This design was run with a modified .lib file in place of the original IHP SG13G2 PDK's. Gate delays, capacitances and power were changed (see the excerpt below), so these are not the results of the original IHP SG13G2. The PDK's .lef, .gds and wire RC files are unchanged.

--- src/rtl/dram_wr_arbiter.sv ---
// Round-robin arbiter sharing one Avalon-MM DDR3 write port among N_CH reorder buffers.
// Define DRAM_ARB_STATS_EN to add per-channel burst counters and a stall-cycle counter.
module dram_wr_arbiter #(
  parameter int N_CH      = 2,
  parameter int BURST_LEN = 16,
  parameter int ADDR_W    = 25,
  parameter int DATA_W    = 256,
  parameter int CH_BITS   = 3
) (
  input  logic                     clk,
  input  logic                     rst_n,
  input  logic [N_CH-1:0]          bram_ready_mask,
  input  logic [N_CH*DATA_W-1:0]   bram_rd_data,
  output logic [N_CH-1:0]          bram_rd_request,
  output logic [CH_BITS-1:0]       bram_sel,
  output logic                     avl_write,
  output logic                     avl_beginbursttransfer,
  output logic [4:0]               avl_burstcount,
  output logic [ADDR_W-1:0]        avl_address,
  output logic [DATA_W-1:0]        avl_writedata,
  input  logic                     avl_waitrequest_n,
  output logic                     busy
`ifdef DRAM_ARB_STATS_EN
  ,
  output logic [N_CH*32-1:0]       burst_count_flat,
  output logic [31:0]              stall_cycles
`endif
);

  localparam int CB = $clog2(N_CH);
  localparam int RB = ADDR_W - CB;
  localparam int CW = $clog2(BURST_LEN) + 1;

  localparam logic [1:0] IDLE  = 2'd0;
  localparam logic [1:0] GRANT = 2'd1;
  localparam logic [1:0] BURST = 2'd2;

  localparam logic [CW-1:0] BL    = CW'(BURST_LEN);
  localparam logic [CW-1:0] BL_M1 = CW'(BURST_LEN - 1);

  logic [1:0]        state;
  logic [CB-1:0]     rr_ptr;
  logic [CB-1:0]     gnt_q;
  logic [CB-1:0]     sel_q;
  logic [CB-1:0]     pick;
  logic [CB-1:0]     idx;
  logic              found;
  logic [RB-1:0]     ptr [N_CH];
  logic [CW-1:0]     fetch_cnt;
  logic [CW-1:0]     beat_cnt;
  logic              req_q;
  logic              started;
  logic [DATA_W-1:0] fifo [2];
  logic              wr_idx;
  logic              rd_idx;
  logic [1:0]        occ;
  logic [DATA_W-1:0] rd_word;
  logic              fetch;
  logic              push;
  logic              pop;
  logic              last;

  // First ready buffer at or after rr_ptr, wrapping modulo N_CH.
  always_comb begin
    pick  = '0;
    found = 1'b0;
    idx   = '0;
    for (int k = 0; k < N_CH; k++) begin
      idx = rr_ptr + CB'(k);
      if (!found && bram_ready_mask[idx]) begin
        pick  = idx;
        found = 1'b1;
      end
    end
  end

  assign rd_word = bram_rd_data[int'(sel_q)*DATA_W +: DATA_W];

  // At most two words live between the buffer read port and the FIFO.
  assign fetch = (state == BURST) && (fetch_cnt < BL) &&
                 (({1'b0, occ} + {2'b00, req_q}) < 3'd2);

  assign bram_rd_request = fetch ? (N_CH'(1) << sel_q) : '0;

  assign push = req_q;
  assign avl_write = (state == BURST) && (occ != 2'd0);
  assign pop  = avl_write && avl_waitrequest_n;
  assign last = pop && (beat_cnt == BL_M1);

  assign avl_writedata  = fifo[rd_idx];
  assign avl_burstcount = avl_write ? 5'(BURST_LEN) : 5'd0;
  assign avl_beginbursttransfer = avl_write && !started;
  assign busy = (state != IDLE);

  always_ff @(posedge clk or negedge rst_n) begin
    if (!rst_n) begin
      state       <= IDLE;
      rr_ptr      <= '0;
      gnt_q       <= '0;
      sel_q       <= '0;
      bram_sel    <= '0;
      avl_address <= '0;
      fetch_cnt   <= '0;
      beat_cnt    <= '0;
      req_q       <= 1'b0;
      started     <= 1'b0;
      for (int i = 0; i < N_CH; i++) ptr[i] <= '0;
    end else begin
      req_q <= fetch;
      case (state)
        IDLE: begin
          if (found) begin
            gnt_q <= pick;
            state <= GRANT;
          end
        end
        GRANT: begin
          sel_q       <= gnt_q;
          bram_sel    <= CH_BITS'(gnt_q);
          avl_address <= (ADDR_W'(gnt_q) << RB) | ADDR_W'(ptr[gnt_q]);
          fetch_cnt   <= '0;
          beat_cnt    <= '0;
          started     <= 1'b0;
          rr_ptr      <= gnt_q + CB'(1);
          state       <= BURST;
        end
        BURST: begin
          if (fetch) fetch_cnt <= fetch_cnt + CW'(1);
          if (pop) beat_cnt <= beat_cnt + CW'(1);
          if (avl_write) started <= 1'b1;
          // Region pointer wraps naturally at RB bits.
          if (last) begin
            ptr[sel_q] <= ptr[sel_q] + RB'(BURST_LEN);
            state      <= IDLE;
          end
        end
        default: state <= IDLE;
      endcase
    end
  end

  always_ff @(posedge clk or negedge rst_n) begin
    if (!rst_n) begin
      fifo[0] <= '0;
      fifo[1] <= '0;
      wr_idx  <= 1'b0;
      rd_idx  <= 1'b0;
      occ     <= 2'd0;
    end else begin
      if (push) begin
        fifo[wr_idx] <= rd_word;
        wr_idx       <= ~wr_idx;
      end
      if (pop) rd_idx <= ~rd_idx;
      occ <= occ + {1'b0, push} - {1'b0, pop};
    end
  end

`ifdef DRAM_ARB_STATS_EN
  logic [31:0] done_cnt [N_CH];

  always_ff @(posedge clk or negedge rst_n) begin
    if (!rst_n) begin
      for (int i = 0; i < N_CH; i++) done_cnt[i] <= '0;
      stall_cycles <= '0;
    end else begin
      if (last) done_cnt[sel_q] <= done_cnt[sel_q] + 32'd1;
      if (avl_write && !avl_waitrequest_n && (stall_cycles != '1))
        stall_cycles <= stall_cycles + 32'd1;
    end
  end

  for (genvar g = 0; g < N_CH; g++) begin : g_flat
    assign burst_count_flat[g*32 +: 32] = done_cnt[g];
  end
`endif

endmodule

--- config.mk ---
export PLATFORM = ihp-sg13g2
export DESIGN_NAME = dram_wr_arbiter
export DESIGN_NICKNAME = d
export VERILOG_FILES = /design/src/rtl/dram_wr_arbiter.sv
export SDC_FILE = /design/constraint.sdc
export NUM_CORES = 1
export LEC_CHECK = 0
export BUFFER_PORTS_ARGS = -buffer_cell sg13g2_buf_4
export CORE_AREA = 18 18 382 385
export DETAILED_ROUTE_END_ITERATION = 12
export DIE_AREA = 0 0 400 403
export GPL_TIMING_DRIVEN = 0
export LIB_FILES = /design/modified/sg13g2_stdcell_typ_1p20V_25C.lib
export REMOVE_ABC_BUFFERS = 1
export SLEW_MARGIN = 20
export SYNTH_ARGS = -nofsm -noshare
export SYNTH_HDL_FRONTEND = slang
export SYNTH_SLANG_ARGS = --single-unit
--- constraint.sdc ---
create_clock -name clk -period 1.38 [get_ports clk]
set_input_delay 0.276 -clock clk [delete_from_list [all_inputs] [get_ports clk]]
set_output_delay 0.276 -clock clk [all_outputs]
set_load 0.005 [all_outputs]
--- ihp-sg13g2_excerpts/config.mk ---
# Some lines of ihp-sg13g2/config.mk
# The design's config.mk overrides what is set with ?=.
export DONT_USE_CELLS += \
sg13g2_lgcp_1 \
sg13g2_sighold \
sg13g2_slgcp_1 \
sg13g2_dfrbp_2
export IO_PLACER_V ?= Metal2
export IO_PLACER_H ?= Metal3
export MIN_ROUTING_LAYER    ?= Metal2
export MAX_ROUTING_LAYER    ?= Metal5
--- ihp-sg13g2_excerpts/tech.lef ---
# Some lines of ihp-sg13g2/lef/sg13g2_tech.lef
LAYER Metal1
  TYPE ROUTING ;
  DIRECTION HORIZONTAL ;
  PITCH 0.42 ;
  WIDTH 0.16 ;
END Metal1
LAYER Metal2
  TYPE ROUTING ;
  DIRECTION VERTICAL ;
  PITCH 0.48 ;
  WIDTH 0.20 ;
END Metal2
LAYER Metal3
  TYPE ROUTING ;
  DIRECTION HORIZONTAL ;
  PITCH 0.42 ;
  WIDTH 0.20 ;
END Metal3
LAYER Metal4
  TYPE ROUTING ;
  DIRECTION VERTICAL ;
  PITCH 0.48 ;
  WIDTH 0.20 ;
END Metal4
LAYER Metal5
  TYPE ROUTING ;
  DIRECTION HORIZONTAL ;
  PITCH 0.42 ;
  WIDTH 0.20 ;
END Metal5
# Some lines of ihp-sg13g2/lef/sg13g2_stdcell.lef
SITE CoreSite
  CLASS CORE ;
  SIZE 0.48 BY 3.78 ;
END CoreSite
--- ihp-sg13g2_excerpts/setRC.tcl ---
# Some lines of ihp-sg13g2/setRC.tcl
# Resistance in kohm and capacitance in pF, per um of wire. Final timing uses extracted values instead.
set_layer_rc -layer Metal2 -resistance 2.53519E-03 -capacitance 1.69121E-04
set_layer_rc -layer Metal3 -resistance 1.54329E-03 -capacitance 1.82832E-04
set_layer_rc -layer Metal4 -resistance 6.31424E-04 -capacitance 1.66454E-04
set_layer_rc -layer Metal5 -resistance 6.84051E-04 -capacitance 8.57431E-05
set_wire_rc -signal -resistance 2.07259E-03 -capacitance 1.73072E-04
set_wire_rc -clock -resistance 2.48603E-03 -capacitance 1.44812E-04
--- ihp-sg13g2_excerpts/modified/cells.lib ---
/* Modified .lib (not the original IHP SG13G2 values) */
/* Excerpt of the modified library that the flow read. Cells: for some kinds of gate, the type with
   the most instances after synthesis of run 1. Some cells of the worst setup path after synthesis
   of run 1 are included. Some of that path's arcs have their delay table, with only the index
   points near the path's slews and loads. Where several tables fit an arc's edges, the slowest sets
   its delay; tables that set no delay on this path are left out. The other tables are samples, cut
   to their first index points. Everything else is left out. */
/* /design/modified/sg13g2_stdcell_typ_1p20V_25C.lib (modified) */
library (sg13g2_stdcell_typ_1p20V_25C) {
  delay_model : table_lookup;
  capacitive_load_unit (1,pf);
  leakage_power_unit : "1pW";
  time_unit : "1ns";
  voltage_unit : "1V";
  input_threshold_pct_fall : 50;
  input_threshold_pct_rise : 50;
  nom_voltage : 1.2;
  output_threshold_pct_fall : 50;
  output_threshold_pct_rise : 50;
  slew_lower_threshold_pct_fall : 20;
  slew_lower_threshold_pct_rise : 20;
  slew_upper_threshold_pct_fall : 80;
  slew_upper_threshold_pct_rise : 80;
  power_lut_template (POWER_7x7ds1) {
    variable_1 : input_transition_time;
    variable_2 : total_output_net_capacitance;
  }
  lu_table_template (TIMING_DELAY_7x7ds1) {
    variable_1 : input_net_transition;
    variable_2 : total_output_net_capacitance;
  }
  power_lut_template (passive_POWER_7x1ds1) {
    variable_1 : input_transition_time;
  }
  cell (sg13g2_a21oi_1) {
    area : 9.072;
    cell_leakage_power : 153.399;
    pin (Y) {
      direction : "output";
      function : "!((A1*A2)+B1)";
      timing () {
        related_pin : "A1";
        timing_sense : negative_unate;
        timing_type : combinational;
        cell_rise (TIMING_DELAY_7x7ds1) {
          index_1 ("0.0186, 0.0966");
          index_2 ("0.001, 0.0234, 0.039");
          values ( \
            "0.041281, 0.157259, 0.236488", \
            "0.0639301, 0.185823, 0.265425" \
          );
        }
      }
      internal_power () {
        related_pin : "B1";
        rise_power (POWER_7x7ds1) {
          index_1 ("0.0186, 0.0966");
          index_2 ("0.001, 0.0234");
          values ( \
            "0.00233707, 0.00280336", \
            "0.00227512, 0.00254401" \
          );
        }
      }
    }
    pin (A1) {
      direction : "input";
      capacitance : 0.00262211;
      rise_capacitance : 0.00259775;
      fall_capacitance : 0.00264647;
    }
    pin (A2) {
      direction : "input";
      capacitance : 0.00265306;
      rise_capacitance : 0.00269336;
      fall_capacitance : 0.00261275;
    }
    pin (B1) {
      direction : "input";
      capacitance : 0.00250411;
      rise_capacitance : 0.00256546;
      fall_capacitance : 0.00244278;
    }
  }
  cell (sg13g2_and2_1) {
    area : 9.072;
    cell_leakage_power : 140.362;
    pin (X) {
      direction : "output";
      function : "(A*B)";
      timing () {
        related_pin : "A";
        timing_sense : positive_unate;
        timing_type : combinational;
        cell_rise (TIMING_DELAY_7x7ds1) {
          index_1 ("0.0186, 0.0966");
          index_2 ("0.001, 0.0234");
          values ( \
            "0.0417674, 0.0851017", \
            "0.0620469, 0.105994" \
          );
        }
      }
    }
    pin (A) {
      direction : "input";
      capacitance : 0.00282224;
      rise_capacitance : 0.00282425;
      fall_capacitance : 0.00282022;
    }
    pin (B) {
      direction : "input";
      capacitance : 0.00281509;
      rise_capacitance : 0.00287434;
      fall_capacitance : 0.00275584;
    }
  }
  cell (sg13g2_buf_1) {
    area : 7.2576;
    cell_leakage_power : 92.6663;
    pin (X) {
      direction : "output";
      function : "A";
    }
    pin (A) {
      direction : "input";
      capacitance : 0.0026029;
      rise_capacitance : 0.00263664;
      fall_capacitance : 0.00256916;
    }
  }
  cell (sg13g2_buf_16) {
    area : 45.36;
    pin (X) {
      direction : "output";
      function : "A";
      timing () {
        related_pin : "A";
        timing_sense : positive_unate;
        timing_type : combinational;
        cell_fall (TIMING_DELAY_7x7ds1) {
          index_1 ("0.0186, 0.0966, 0.174");
          index_2 ("0.001, 0.3744, 0.624");
          values ( \
            "0.0530232, 0.10883, 0.138862", \
            "0.0841319, 0.141026, 0.170984", \
            "0.104787, 0.163396, 0.193455" \
          );
        }
      }
    }
    pin (A) {
      direction : "input";
      capacitance : 0.0196074;
      rise_capacitance : 0.0199362;
      fall_capacitance : 0.0192786;
    }
  }
  cell (sg13g2_dfrbpq_1) {
    area : 48.9888;
    cell_leakage_power : 500.306;
    pin (Q) {
      direction : "output";
      function : "IQ";
      timing () {
        related_pin : "CLK";
        timing_sense : non_unate;
        timing_type : rising_edge;
        cell_fall (TIMING_DELAY_7x7ds1) {
          index_1 ("0.0186, 0.0966, 0.174");
          index_2 ("0.001, 0.0234, 0.039");
          values ( \
            "0.118799, 0.161021, 0.187673", \
            "0.147758, 0.190077, 0.216834", \
            "0.167226, 0.209522, 0.236251" \
          );
        }
      }
    }
    pin (CLK) {
      direction : "input";
      capacitance : 0.00310204;
      rise_capacitance : 0.00332567;
      fall_capacitance : 0.00284114;
      internal_power () {
        rise_power (passive_POWER_7x1ds1) {
          index_1 ("0.0186, 0.0966");
          values ( \
            "0.0115991, 0.0111935" \
          );
        }
      }
    }
    pin (D) {
      direction : "input";
      capacitance : 0.00158997;
      rise_capacitance : 0.00157867;
      fall_capacitance : 0.00160129;
    }
    pin (RESET_B) {
      direction : "input";
      capacitance : 0.00569706;
      rise_capacitance : 0.00570818;
      fall_capacitance : 0.00568779;
    }
    ff (IQ,IQN) {
      clear : "RESET_B'";
      clocked_on : "CLK";
      next_state : "D";
    }
  }
  cell (sg13g2_inv_1) {
    area : 5.4432;
    cell_leakage_power : 78.124;
    pin (Y) {
      direction : "output";
      function : "!(A)";
      timing () {
        related_pin : "A";
        timing_sense : negative_unate;
        timing_type : combinational;
        cell_rise (TIMING_DELAY_7x7ds1) {
          index_1 ("0.0186, 0.0966, 0.174");
          index_2 ("0.001, 0.0234, 0.039");
          values ( \
            "0.0133671, 0.055183, 0.0832891", \
            "0.0258917, 0.0827964, 0.112022", \
            "0.0321485, 0.10467, 0.137304" \
          );
        }
      }
    }
    pin (A) {
      direction : "input";
      capacitance : 0.00243733;
      rise_capacitance : 0.00248132;
      fall_capacitance : 0.00239335;
    }
  }
  cell (sg13g2_mux2_1) {
    area : 18.144;
    cell_leakage_power : 246.339;
    pin (X) {
      direction : "output";
      function : "(!S*A0)+(S*A1)";
      timing () {
        related_pin : "A0";
        timing_sense : positive_unate;
        timing_type : combinational;
        cell_rise (TIMING_DELAY_7x7ds1) {
          index_1 ("0.0186, 0.0966, 0.174");
          index_2 ("0.001, 0.0234, 0.039");
          values ( \
            "0.0505456, 0.0957274, 0.124127", \
            "0.0732667, 0.118661, 0.147123", \
            "0.0887282, 0.134694, 0.163247" \
          );
        }
      }
      internal_power () {
        related_pin : "S";
        rise_power (POWER_7x7ds1) {
          index_1 ("0.0186, 0.0966, 0.174");
          index_2 ("0.001, 0.0234");
          values ( \
            "0.00943984, 0.00983566", \
            "0.00934485, 0.0097206", \
            "0.0093124, 0.00961452" \
          );
        }
      }
    }
    pin (A0) {
      direction : "input";
      capacitance : 0.00247469;
      rise_capacitance : 0.00251248;
      fall_capacitance : 0.00243689;
    }
    pin (A1) {
      direction : "input";
      capacitance : 0.0025673;
      rise_capacitance : 0.00260494;
      fall_capacitance : 0.00252966;
    }
    pin (S) {
      direction : "input";
      capacitance : 0.00449478;
      rise_capacitance : 0.00453597;
      fall_capacitance : 0.00445359;
    }
  }
  cell (sg13g2_nand2_1) {
    area : 7.2576;
    cell_leakage_power : 102.369;
    pin (Y) {
      direction : "output";
      function : "!(A*B)";
    }
    pin (A) {
      direction : "input";
      capacitance : 0.00380943;
      rise_capacitance : 0.00386448;
      fall_capacitance : 0.00375437;
    }
    pin (B) {
      direction : "input";
      capacitance : 0.00393112;
      rise_capacitance : 0.00408676;
      fall_capacitance : 0.00377546;
    }
  }
  cell (sg13g2_nand2b_2) {
    area : 14.5152;
    pin (Y) {
      direction : "output";
      function : "!(!A_N*B)";
      timing () {
        related_pin : "A_N";
        timing_sense : positive_unate;
        timing_type : combinational;
        cell_fall (TIMING_DELAY_7x7ds1) {
          index_1 ("0.0186, 0.0966");
          index_2 ("0.001, 0.0468");
          values ( \
            "0.0505282, 0.11294", \
            "0.0734322, 0.135979" \
          );
        }
      }
    }
    pin (A_N) {
      direction : "input";
      capacitance : 0.00290358;
      rise_capacitance : 0.00294636;
      fall_capacitance : 0.00286081;
    }
    pin (B) {
      direction : "input";
      capacitance : 0.00741267;
      rise_capacitance : 0.00753506;
      fall_capacitance : 0.00729028;
    }
  }
  cell (sg13g2_nor2_1) {
    area : 7.2576;
    cell_leakage_power : 66.3388;
    pin (Y) {
      direction : "output";
      function : "!(A+B)";
    }
    pin (A) {
      direction : "input";
      capacitance : 0.0031319;
      rise_capacitance : 0.00310255;
      fall_capacitance : 0.00316126;
    }
    pin (B) {
      direction : "input";
      capacitance : 0.00300663;
      rise_capacitance : 0.00308255;
      fall_capacitance : 0.0029307;
    }
  }
  cell (sg13g2_nor4_2) {
    area : 21.7728;
    pin (Y) {
      direction : "output";
      function : "!(A+B+C+D)";
      timing () {
        related_pin : "C";
        timing_sense : negative_unate;
        timing_type : combinational;
        cell_rise (TIMING_DELAY_7x7ds1) {
          index_1 ("0.0186, 0.0966, 0.174");
          index_2 ("0.001, 0.0468, 0.078");
          values ( \
            "0.0466597, 0.186918, 0.280983", \
            "0.0587342, 0.200241, 0.294591", \
            "0.0668508, 0.212628, 0.3071" \
          );
        }
      }
    }
    pin (A) {
      direction : "input";
      capacitance : 0.00593165;
      rise_capacitance : 0.00586312;
      fall_capacitance : 0.00600016;
    }
    pin (B) {
      direction : "input";
      capacitance : 0.00588867;
      rise_capacitance : 0.0058708;
      fall_capacitance : 0.00590654;
    }
    pin (C) {
      direction : "input";
      capacitance : 0.00584222;
      rise_capacitance : 0.00587115;
      fall_capacitance : 0.00581329;
    }
    pin (D) {
      direction : "input";
      capacitance : 0.00569999;
      rise_capacitance : 0.00589024;
      fall_capacitance : 0.00550974;
    }
  }
  cell (sg13g2_o21ai_1) {
    area : 9.072;
    cell_leakage_power : 108.91;
    pin (Y) {
      direction : "output";
      function : "!((A1+A2)*B1)";
      timing () {
        related_pin : "A1";
        timing_sense : negative_unate;
        timing_type : combinational;
        cell_rise (TIMING_DELAY_7x7ds1) {
          index_1 ("0.0186, 0.0966, 0.174");
          index_2 ("0.001, 0.0234");
          values ( \
            "0.0374312, 0.125231", \
            "0.053395, 0.143378", \
            "0.063775, 0.158908" \
          );
        }
      }
    }
    pin (A1) {
      direction : "input";
      capacitance : 0.00424815;
      rise_capacitance : 0.00436487;
      fall_capacitance : 0.00413144;
    }
    pin (A2) {
      direction : "input";
      capacitance : 0.00420916;
      rise_capacitance : 0.0044447;
      fall_capacitance : 0.00397361;
    }
    pin (B1) {
      direction : "input";
      capacitance : 0.00404413;
      rise_capacitance : 0.00415752;
      fall_capacitance : 0.00393075;
    }
  }
  cell (sg13g2_or3_1) {
    area : 12.7008;
    pin (X) {
      direction : "output";
      function : "(A+B+C)";
      timing () {
        related_pin : "C";
        timing_sense : positive_unate;
        timing_type : combinational;
        cell_fall (TIMING_DELAY_7x7ds1) {
          index_1 ("0.0186, 0.0966");
          index_2 ("0.001, 0.0234");
          values ( \
            "0.108134, 0.179866", \
            "0.135653, 0.208009" \
          );
        }
      }
    }
    pin (A) {
      direction : "input";
      capacitance : 0.00308713;
      rise_capacitance : 0.00309972;
      fall_capacitance : 0.00307456;
    }
    pin (B) {
      direction : "input";
      capacitance : 0.00300788;
      rise_capacitance : 0.00305161;
      fall_capacitance : 0.00296415;
    }
    pin (C) {
      direction : "input";
      capacitance : 0.00285967;
      rise_capacitance : 0.00297427;
      fall_capacitance : 0.00274507;
    }
  }
  cell (sg13g2_or4_1) {
    area : 14.5152;
    cell_leakage_power : 156.377;
    pin (X) {
      direction : "output";
      function : "(A+B+C+D)";
    }
    pin (A) {
      direction : "input";
      capacitance : 0.00307954;
      rise_capacitance : 0.00309521;
      fall_capacitance : 0.00306387;
    }
    pin (B) {
      direction : "input";
      capacitance : 0.00297161;
      rise_capacitance : 0.00301338;
      fall_capacitance : 0.00292985;
    }
    pin (C) {
      direction : "input";
      capacitance : 0.00293262;
      rise_capacitance : 0.00299329;
      fall_capacitance : 0.00287197;
    }
    pin (D) {
      direction : "input";
      capacitance : 0.00283493;
      rise_capacitance : 0.00295902;
      fall_capacitance : 0.00271083;
    }
  }
  cell (sg13g2_tielo) {
    area : 7.2576;
    cell_leakage_power : 55.5341;
    pin (L_LO) {
      direction : "output";
      function : "0";
    }
  }
  cell (sg13g2_xnor2_1) {
    area : 14.5152;
    cell_leakage_power : 128.546;
    pin (Y) {
      direction : "output";
      function : "!(A^B)";
    }
    pin (A) {
      direction : "input";
      capacitance : 0.00668993;
      rise_capacitance : 0.00672943;
      fall_capacitance : 0.00665043;
    }
    pin (B) {
      direction : "input";
      capacitance : 0.00605509;
      rise_capacitance : 0.00608044;
      fall_capacitance : 0.00602974;
    }
  }
  cell (sg13g2_xor2_1) {
    area : 14.5152;
    pin (X) {
      direction : "output";
      function : "(A^B)";
      timing () {
        related_pin : "B";
        timing_sense : positive_unate;
        timing_type : combinational;
        when : "!A";
        cell_rise (TIMING_DELAY_7x7ds1) {
          index_1 ("0.0186, 0.0966, 0.174");
          index_2 ("0.001, 0.0234, 0.039");
          values ( \
            "0.038178, 0.103707, 0.149031", \
            "0.0541498, 0.120786, 0.166494", \
            "0.0650087, 0.131684, 0.177386" \
          );
        }
      }
    }
    pin (A) {
      direction : "input";
      capacitance : 0.00683687;
      rise_capacitance : 0.00691824;
      fall_capacitance : 0.00675549;
    }
    pin (B) {
      direction : "input";
      capacitance : 0.00611138;
      rise_capacitance : 0.00620796;
      fall_capacitance : 0.0060148;
    }
  }
}
Results with the modified .lib:
* The excerpt's cells in the synthesized netlist of run 1
** Instances and area
- dfrbpq_1 :: number 605, area of all instances 29638.2 sq um
- a21oi_1 :: number 538, area of all instances 4880.7 sq um
- nand2_1 :: number 303, area of all instances 2199.1 sq um
- o21ai_1 :: number 292, area of all instances 2649.0 sq um
- nor2_1 :: number 267, area of all instances 1937.8 sq um
- and2_1 :: number 264, area of all instances 2395.0 sq um
- mux2_1 :: number 261, area of all instances 4735.6 sq um
- buf_1 :: number 178, area of all instances 1291.9 sq um
- xnor2_1 :: number 33, area of all instances 479.0 sq um
- xor2_1 :: number 15, area of all instances 217.7 sq um
- inv_1 :: number 8, area of all instances 43.5 sq um
- or4_1 :: number 3, area of all instances 43.5 sq um
- nor4_2 :: number 2, area of all instances 43.5 sq um
- or3_1 :: number 2, area of all instances 25.4 sq um
- buf_16 :: number 1, area of all instances 45.4 sq um
- nand2b_2 :: number 1, area of all instances 14.5 sq um
- tielo :: number 1, area of all instances 7.3 sq um
- other types (18) :: number 179, area of all instances 1910.4 sq um
- total :: number 2953, area of all instances 52557.6 sq um

* Cell delays on the worst setup path before layout of run 1
No wires, ideal clock.
** Start of the path
- Path kind :: reg-to-reg
- Clock arrival at the launching flip-flop :: 0.0000 ns
** Arcs
- dfrbpq_1 :: pins CLK->Q, edge in and out rise->fall, input transition 0.0000 ns, load capacitance 0.0193 pF, cell delay 0.1463 ns, output arrival 0.1463 ns
- buf_16 :: pins A->X, edge in and out fall->fall, input transition 0.0515 ns, load capacitance 0.0243 pF, cell delay 0.0697 ns, output arrival 0.2160 ns
- nand2b_2 :: pins A_N->Y, edge in and out fall->fall, input transition 0.0182 ns, load capacitance 0.0097 pF, cell delay 0.0622 ns, output arrival 0.2782 ns
- buf_8 :: pins A->X, edge in and out fall->fall, input transition 0.0267 ns, load capacitance 0.0223 pF, cell delay 0.0625 ns, output arrival 0.3408 ns
- or4_1 :: pins B->X, edge in and out fall->fall, input transition 0.0204 ns, load capacitance 0.0041 pF, cell delay 0.1861 ns, output arrival 0.5269 ns
- buf_4 :: pins A->X, edge in and out fall->fall, input transition 0.0437 ns, load capacitance 0.0206 pF, cell delay 0.0740 ns, output arrival 0.6009 ns
- or3_1 :: pins C->X, edge in and out fall->fall, input transition 0.0264 ns, load capacitance 0.0041 pF, cell delay 0.1207 ns, output arrival 0.7216 ns
- buf_4 :: pins A->X, edge in and out fall->fall, input transition 0.0360 ns, load capacitance 0.0203 pF, cell delay 0.0707 ns, output arrival 0.7924 ns
- nor4_2 :: pins C->Y, edge in and out fall->rise, input transition 0.0260 ns, load capacitance 0.0062 pF, cell delay 0.0638 ns, output arrival 0.8561 ns
- xor2_1 :: pins B->X, edge in and out rise->rise, input transition 0.0590 ns, load capacitance 0.0016 pF, cell delay 0.0482 ns, output arrival 0.9043 ns
** At the end point
- Arrival time :: 0.9043 ns
- Data required time :: 1.2905 ns
- Setup slack :: 0.3862 ns

Results with the modified .lib:
==> out/metrics.yaml, run 1 <==
p_leak_uw: 4.21
avgRoutedWirePerCell_um: 34.4
diodes: 0
cts_made_buffers: 93
ff_latch_area_sq_um: 29600
initial_core_util: 0.399
slew_viol_final: 0
reg2regPathDepth: 9
vdd_drop_max_mv: 55.4
clk_latency_ns: 0.29
p_per_area_nw_per_um2: 1250
cts_tree: "built"
io_pins: 811
dr_wl_metal3_um: 67500
cp_cell_sequence: "buf_8 > buf_4 > buf_2 > and2_1 > a22oi_1 > or4_1 > buf_4 > nor4_1 > xor2_1"
cp_common_cell: "buf_4"
yosys_warnings: 1
holdBufCountCts: 0
worst_pin_slew_ns: 0.304
clk_pin_slew_ns: 0.02
worstHoldStart: "bram_ready_mask[1]"
clockRootBuffer: "buf_16"
slew_headroom: 0.879
arrival_ns: 1.50
setup-tns-final_ns: 0
skew_ns: 0.00790
fin_nets: 4564
timing.final.crit_share: 0.943
timing.hold.ws_ns: 0.116
crit_type: "reg2reg"
drt-metal2-wl_um: 70100
rr_endpoint: "ptr[46]"
routed_via_density: 5.98
r2r_slack_ns: 0.08
reg2reg_from: "avl_address[24]"
synth.area.top_cells: "dfrbpq_1 56%, a21oi_1 9.3%, mux2_1 9.0%"
period_needed_ns: 1.30
outcome: "complete, but fails checks"
fin_util: 0.535
critPathCaptureType: "register"
yosysTopAreaCell: "dfrbpq_1"
critPathMaxStageDelay_ns: 0.22
synth_top_area_frac: 0.564
synth_seq_cells: 605
core_sq_um: 132000
synth_cell_type_count: 35
h-tree-depth: 4
grt_util_all_layers: 0.109
io_buffer_count: 804
tap_cells: 0
vias: 24200
core.rowCount: 96
synth.avg_cell_area_sq_um: 17.8
first_pass_iters: 4
drv_cap: 0
grt_pass1_vias: 25700
dieHeight_um: 403
multi_input_area_sq_um: 20600
highest_layer: "Metal4"
gp_congestion: 0.587
syn_area_sq_um: 52600
dieArea_sq_um: 161000
hpwl_um: 114000
holdPathStages: 3
grt_pass1_wl_um: 200000
ys_seq_area_frac: 0.564
drc: 0
clock.fmax_mhz: 768
antenna_found_initial: 1
cp-start-kind: "register"
final-setup-viol-count: 0
ys.flop_type: "dfrbpq_1"
violations: "fanout limit"
cp_max_fo: 8
hold_viol_final: 0
fillers: 7198
cts.sinks: 605
rsz0062_at_grt: "yes"
synthToLayoutAreaGrowth_pct: 34.3
grt_overflow: 0
required_ns: 1.57
cpMaxStageDelayCell: "or4_1"
syn-instance-count: 2953
die_x_um: 400
grt_max_degree: 17
drv_fanout: 1
holdPathEnd: "gnt_q"
wl_metal4_um: 1570
drive_gt1_frac: 0.247
wirelength_um: 139000
ant_nets: 0
drt_iter0_markers: 1096
hold_path.class: "in2reg"
clock_path_buffers: 3
-- sequential cells by signal, indices dropped and copies added (netlist names) --
name,count
fifo,512
ptr,48
avl_address,25
beat_cnt,5
fetch_cnt,5
occ,2
state,2
gnt_q,1
push,1
rd_idx,1
rr_ptr,1
started,1
wr_idx,1
-- cells by family after synthesis --
group           count (synthesis)  share of synthesized area
simple gates                  927                      0.143
buf+inv                       274                     0.0448
compound gates                837                      0.145
other cells                     1                   0.000138
mux                           261                     0.0901
xor+xnor                       48                     0.0133
flops                         605                      0.564
-- report_power, final --
part           switching, uW  total, uW  internal (uW)
registers               2270      37400          35200
clock network           5760      19100          13400
logic                  14300      31500          17300
-- placed cells by master, fill, tap and decap left out, types with 33 or more instances in the layout --
master    instances
a21oi_1         531
o21ai_1         292
dfrbpq_1        603
buf_4           820
buf_16          102
xnor2_1          33
nor2_1          267
buf_1           377
and2_1          264
nand2_1         302
mux2_1          261
-- timing repair --
item | in CTS | in global routing
setup endpoints to repair | 809 | 209
pin swaps | 1 | 1
gates resized for setup | 132 | 39
setup buffers | 6 | 3
-- routing by layer --
metal   up-vias  global-route usage
Metal3      219               0.190
Metal5        -                   0
Metal2    11300               0.250
Metal4        0            0.000760
Metal1    12700                   -
-- cell type report --
cell class                      instances  share of cell area
Sequential cell                       605               0.420
Multi-Input combinational cell       2073               0.292
Timing Repair Buffer                 1260               0.224
Clock buffer                           98              0.0627
Inverter                                8            0.000797
Tie cell                                6            0.000617
-- cell usage after synthesis (7+ instances only) --
cell and instances:
dfrbpq_1 605, a21oi_1 538, nand2_1 303, o21ai_1 292
nor2_1 267, and2_1 264, mux2_1 261, buf_1 178
buf_2 65, xnor2_1 33, nor2b_1 30, nand3_1 22
buf_4 15, xor2_1 15, nand4_1 10, inv_1 8
buf_8 7
-- how the worst max path moves through the flow --
stage	start	endpoint	slack, ns	depth (start not counted)
after floorplan	push	fifo[0]	-4.27	2
after global placement	avl_address[24]	fifo[283]	-7.22	3
after detailed placement	avl_address[24]	ptr[18]	-1.02	11
after CTS	rd_idx	avl_writedata[246]	0.001	6
after global routing	rd_idx	avl_writedata[31]	-0.004	5
final	avl_address[24]	ptr[46]	0.08	9
-- critical path: cells and delay by family, from the launching register on --
family                    cells  cell delay, ns
buffers and inverters         4            0.43
and+or+nand+nor               3            0.38
DFF                           1            0.20
AOI/OAI and AO/OA             1            0.12
xor gates and xnor gates      1            0.06
-- stage by stage --
stage	power [uW]	area [sq um]	std cells	setup slack, ns
final	88100	70600	4050	0.0787
after global routing	92000	70600	4050	-0.00427
after CTS	88200	70300	4049	0.00108
after detailed placement	67800	65200	3948	-1.02
after global placement	59900	62000	3496	-7.22
after floorplan	49000	50300	2692	-4.27
No activity file was read; power rests on OpenSTA's default activity.
==> run 2, diff against run 1 <==
--- a/config.mk
+++ b/config.mk
@@ -11,6 +11,7 @@
 export DIE_AREA = 0 0 400 403
 export GPL_TIMING_DRIVEN = 0
 export LIB_FILES = /design/modified/sg13g2_stdcell_typ_1p20V_25C.lib
+export PLACE_DENSITY_LB_ADDON = 0.08
 export REMOVE_ABC_BUFFERS = 1
 export SLEW_MARGIN = 20
 export SYNTH_ARGS = -nofsm -noshare
Results with the modified .lib:
==> run 2 against run 1 <==
Compared with the run above: the run still ends with fanout limit unresolved; global-route usage up 0.12 points; die area unchanged; clock power about the same; final cell count up 0.35%; critical endpoint is now ptr[41]; worst setup slack worse by 0.014 ns; register-to-register slack about the same; sequential share of layout area about the same; sequential power about the same; clock-buffer cell count unchanged; hold slack about the same; routed wire length up 0.48%; largest cell class unchanged; via count up 1.4%.
==> out/metrics.yaml, run 2 (synthesis gave the netlist of run 1 again) <==
gp_congestion: 0.540  # -8.1%
post-place-cells: 3964  # +0.41%
dieHeight_um: 403  # unchanged
cts.sinks: 605  # unchanged
p_per_area_nw_per_um2: 1250  # about the same
p_leak_uw: 4.20  # -0.22%
critPathMaxStageDelay_ns: 0.19  # -0.03 ns
initial_core_util: 0.399  # unchanged
final-setup-viol-count: 0  # unchanged
wirelength_um: 140000  # +0.48%
skew_ns: 0.0121  # +0.00416 ns
final_common_cell: "buf_4"
use_metal2: 0.274  # +0.0242
drv_cap: 0  # unchanged
ant_nets: 0  # unchanged
crit_start: "avl_address[24]"
fillers: 7201  # +0.042%
violations: "fanout limit"
cp_top_family: "buffers and inverters"
core.rowCount: 96  # unchanged
grt_max_degree: 17  # unchanged
clockRootBuffer: "buf_16"
total_power_uw: 88300  # +0.19%
required_ns: 1.58  # about the same
outcome: "complete, but fails checks"
regMostFlops: "fifo"
period_needed_ns: 1.32  # +0.0137 ns
cts_made_buffers: 93  # unchanged
vdd_drop_max_mv: 21.8  # -61%
holdBufCountCts: 0  # unchanged
synthToLayoutAreaGrowth_pct: 34.4
fin_util: 0.536  # +0.000633
cp-start-kind: "register"
dieArea_sq_um: 161000  # unchanged
cp_cell_sequence: "buf_4 > buf_4 > buf_2 > buf_2 > and2_1 > a21oi_2 > nor4_1 > buf_2 > nand4_1 > xnor2_1"
fin_ws_ns: 0.0650  # -0.0137 ns
pre_cts_ws_ns: -0.565  # +0.452 ns
clk_pin_slew_ns: 0.02  # about the same
arrival_ns: 1.52  # +0.02 ns
drv_fanout: 1  # unchanged
gr-max-usage-layer: "Metal2"
clk_latency_ns: 0.30  # about the same
cp_common_cell: "buf_2"
grt_util_all_layers: 0.110  # +0.00123
grtUsagemetal3: 0.175  # -0.0142
crit_type: "reg2reg"
vias: 24500  # +1.4%
tap_cells: 0  # unchanged
largest_register_ffs: 512  # unchanged
worst_pin_slew_ns: 0.322  # +0.0188 ns
clock.fmax_mhz: 760  # -1.0%
h-tree-depth: 4  # unchanged
slew_viol_final: 0  # unchanged
cp_max_fo: 8  # unchanged
grt_pass1_vias: 25800  # +0.56%
stdcell_count: 4064  # +0.35%
first_pass_iters: 5  # +1
antenna_found_initial: 0  # -1
timing.final.crit_share: 0.953  # +0.00993
rsz0062_at_grt: "yes"
diodes: 0  # unchanged
avgRoutedWirePerCell_um: 34.4  # +0.13%
stdcell_area_sq_um: 70600  # +0.12%
clock_path_buffers: 3  # unchanged
hold_path.class: "in2reg"
cp_num_buf_inv: 5  # +1
routed_via_density: 6.04  # +1.0%
core_sq_um: 132000  # unchanged
grt_overflow: 0  # unchanged
io_buffer_count: 804  # unchanged
layout_common_cells: "824 x buf_4, 603 x dfrbpq_1, 537 x a21oi_1, 393 x buf_1, 303 x nand2_1"
reg2reg_from: "avl_address[24]"
slew_headroom: 0.871  # -0.00749
cpMaxStageDelayCell: "nor4_1"
multi_input_area_sq_um: 20600  # -0.21%
ff_latch_area_sq_um: 29600  # unchanged
reg_top3: "fifo x512, ptr x48, avl_address x25"
drc: 0  # unchanged
grt_use_metal4: 0  # -0.000760
hpwl_um: 116000  # +1.6%
critPathCaptureType: "register"
drt_iter0_markers: 1284  # +17%
die_x_um: 400  # unchanged
hold_viol_final: 0  # unchanged
io_pins: 811  # unchanged
cts_tree: "built"
post_dp_cell_area_sq_um: 65400  # +0.18%
fin_nets: 4578  # +0.31%
grt_pass1_wl_um: 203000  # +1.4%
worstHoldStart: "bram_ready_mask[1]"
drive_gt1_frac: 0.244  # -0.00307
[run 2: changes by cell type in the layout (fill, tap and decap cells not counted), moves of 2 or more]
cell | previous run | this run
buf_1 | 377 | 393
a21oi_1 | 531 | 537
a21oi_2 | 9 | 3
buf_2 | 31 | 27
buf_4 | 820 | 824
buf_8 | 28 | 24
buf_16 | 102 | 104
[run 2: final timing paths]
path,to,slack [ns],depth (start not counted)
max in group asynchronous,fifo[183],0.13,7
worst min register to register,ptr[25],0.15,0
worst max-delay path,ptr[41],0.06,10
worst max register to register,ptr[41],0.06,10
min in group asynchronous,ptr[8],0.35,2
worst min-delay path,gnt_q,0.12,3
[run 2: tightest hold or removal path, stage by stage]
cell and delay (ns):
buf_4 0.05, o21ai_1 0.02, o21ai_1 0.03
[run 2: layout make-up]
cell class                 count  share of cell area
multi-input combinational   2073               0.291
clock buffer                  98              0.0626
timing repair buffer        1274               0.225
sequential                   605               0.420
tie                            6            0.000616
inverter                       8            0.000693
[run 2: power breakdown]
part,internal [uW],switching (uW)
Clock,13400,5750
Sequential,35200,2230
Combinational,17400,14300
[run 2: per-layer routing]
layer | vias to the layer above | wire length [um]
Metal5 | - | 1
Metal1 | 12700 | -
Metal3 | 275 | 61900
Metal2 | 11600 | 76000
Metal4 | 2 | 2010
[run 2: stage by stage]
step                      setup TNS [ns]  hold WS, ns
after global placement          -6048.71        0.152
after global routing              -0.209       0.0634
after CTS                          -2.07       0.0498
after floorplan                 -2646.85        0.146
after detailed placement         -227.81        0.152
final                                  0        0.115
[run 2: timing repair]
item                       in CTS  in global routing
setup endpoints to repair     842                146
setup buffers                   3                  2
resized for setup             141                 27
pin swaps                       1                  1
==> run 3, diff against run 2 <==
--- a/config.mk
+++ b/config.mk
@@ -9,9 +9,11 @@
 export CORE_AREA = 18 18 382 385
 export DETAILED_ROUTE_END_ITERATION = 12
 export DIE_AREA = 0 0 400 403
+export GPL_ROUTABILITY_DRIVEN = 0
 export GPL_TIMING_DRIVEN = 0
 export LIB_FILES = /design/modified/sg13g2_stdcell_typ_1p20V_25C.lib
 export PLACE_DENSITY_LB_ADDON = 0.08
+export RECOVER_POWER = 100
 export REMOVE_ABC_BUFFERS = 1
 export SLEW_MARGIN = 20
 export SYNTH_ARGS = -nofsm -noshare
Results with the modified .lib:
==> run 3 against run 2 <==
Compared with the run above: the run still ends with fanout limit unresolved; sequential power about the same; via count up 0.26%; die area unchanged; routed wire length about the same; clock skew about the same; first-iteration DRC count down 3.6%; final area down 0.25%; critical path depth down 3; clock-buffer cell count unchanged; clock power about the same; non-clock buffer count unchanged; global-route usage unchanged; critical path type is now in2async; largest cell class unchanged.
==> out/metrics.yaml, run 3 (synthesis gave the netlist of run 1 again) <==
outcome: "complete, but fails checks"
violations: "fanout limit"
antenna_found_initial: 0  # unchanged
clock.fmax_mhz: 756  # -0.53%
gr-max-usage-layer: "Metal2"
grt_max_degree: 17  # unchanged
skew_ns: 0.0120  # -0.0000404 ns
rsz0062_at_grt: "yes"
io_buffer_count: 804  # unchanged
hold_viol_final: 0  # unchanged
reg2regPathDepth: 10  # unchanged
die_x_um: 400  # unchanged
grt_pass1_wl_um: 203000  # unchanged
avgRoutedWirePerCell_um: 34.4  # about the same
crit_start: "rst_n"
fillers: 7217  # +0.22%
holdPathStages: 3  # unchanged
fin_util: 0.534  # -0.00136
grtUsagemetal3: 0.175  # unchanged
post_dp_cell_area_sq_um: 65400  # unchanged
fin_nets: 4578  # unchanged
period_needed_ns: 1.32  # +0.00707 ns
timing.final.crit_share: 0.958  # +0.00512
required_ns: 1.54  # -0.04 ns
cp-start-kind: "input pin"
drv_fanout: 1  # unchanged
grt_use_metal4: 0  # unchanged
grt_util_all_layers: 0.110  # unchanged
tap_cells: 0  # unchanged
regMostFlops: "fifo"
final-setup-viol-count: 0  # unchanged
cts.sinks: 605  # unchanged
worst_pin_slew_ns: 0.328  # +0.00605 ns
hold_path.class: "in2reg"
io_pins: 811  # unchanged
vias: 24600  # +0.26%
reg_top3: "fifo x512, ptr x48, avl_address x25"
slew_headroom: 0.869  # -0.00241
clk_pin_slew_ns: 0.02  # about the same
cts_made_buffers: 93  # unchanged
cp_max_fo: 8  # unchanged
dieArea_sq_um: 161000  # unchanged
cts_tree: "built"
rr_endpoint: "ptr[41]"
stdcell_area_sq_um: 70500  # -0.25%
dieHeight_um: 403  # unchanged
crit_type: "in2async"
clk_latency_ns: 0.30  # about the same
holdBufCountCts: 0  # unchanged
first_pass_iters: 5  # unchanged
initial_core_util: 0.399  # unchanged
drc: 0  # unchanged
diodes: 0  # unchanged
ant_nets: 0  # unchanged
critPathCaptureType: "asynchronous set/reset pin"
reg2reg_from: "avl_address[24]"
drt_iter0_markers: 1238  # -3.6%
p_per_area_nw_per_um2: 1250  # +0.16%
slew_viol_final: 0  # unchanged
synthToLayoutAreaGrowth_pct: 34.1
drive_gt1_frac: 0.236  # -0.00812
hpwl_um: 116000  # unchanged
core.rowCount: 96  # unchanged
final_common_cell: "buf_4"
grt_pass1_vias: 25800  # unchanged
routed_via_density: 6.06  # +0.26%
largest_register_ffs: 512  # unchanged
layout_common_cells: "796 x buf_4, 603 x dfrbpq_1, 537 x a21oi_1, 418 x buf_1, 303 x nand2_1"
arrival_ns: 1.48  # -0.04 ns
use_metal2: 0.274  # unchanged
vdd_drop_max_mv: 21.5  # -1.2%
grt_overflow: 0  # unchanged
core_sq_um: 132000  # unchanged
clock_path_buffers: 3  # unchanged
total_power_uw: 88200  # about the same
p_leak_uw: 4.21  # +0.11%
worstHoldStart: "bram_ready_mask[1]"
wirelength_um: 140000  # about the same
drv_cap: 0  # unchanged
holdPathEnd: "gnt_q"
clockRootBuffer: "buf_16"
h-tree-depth: 4  # unchanged
r2r_slack_ns: 0.06  # about the same
## run 3: changes by cell type in the layout (fill, tap and decap cells not counted)
cell | previous run | this run
buf_2 | 27 | 24
nor3_1 | 5 | 7
nor3_2 | 2 | 0
dlygate4sd2_1 | 0 | 6
buf_1 | 393 | 418
buf_4 | 824 | 796
## run 3: cell type report
cell class | instances | area [sq um] | share of cell area
clock buffer | 98 | 4420 | 0.0628
inverter | 8 | 49.0 | 0.000695
multi-input combinational | 2073 | 20600 | 0.292
sequential | 605 | 29600 | 0.421
tie | 6 | 43.5 | 0.000618
timing repair buffer | 1274 | 15800 | 0.224
## run 3: timing repair
item / 4_1_cts / 5_1_grt
setup endpoints to repair: 842 / 146
pin swaps: 1 / 1
resized for setup: 141 / 27
setup buffers: 3 / 2
## run 3: metal layers
metal,routed length [um],vias up
Metal3,62000,286
Metal5,21,-
Metal4,2120,2
Metal1,-,12700
Metal2,75800,11600
## run 3: metrics by stage
stage / TNS (ns) / worst slack (ns) / hold WS [ns] / instances
2_1_floorplan: -2646.85 / -4.27 / 0.146 / 2692
3_3_place_gp: -6048.71 / -7.07 / 0.152 / 3496
3_5_place_dp: -227.81 / -0.565 / 0.152 / 3964
4_1_cts: -2.07 / -0.0729 / 0.0498 / 4062
5_1_grt: -0.210 / -0.0157 / 0.0634 / 4064
6_report: 0 / 0.0579 / 0.115 / 4064
## run 3: report_power, final
group / switching [uW] / internal, uW
clock network: 5740 / 13400
registers: 2230 / 35200
logic: 14300 / 17400
## run 3: worst max path at each step
stage	to	slack, ns	cells after the start
final	fifo[109]	0.06	7
after global routing	avl_writedata[176]	-0.02	6
after CTS	avl_writedata[230]	-0.07	6
after detailed placement	fifo[38]	-0.56	8
after global placement	fifo[139]	-7.07	2
after floorplan	fifo[0]	-4.27	2
## run 3: worst max-delay path, stage by stage
cell and delay (ns):
buf_4 0.09, buf_1 0.19, buf_1 0.21, buf_1 0.16
buf_1 0.13, buf_1 0.19, buf_1 0.22
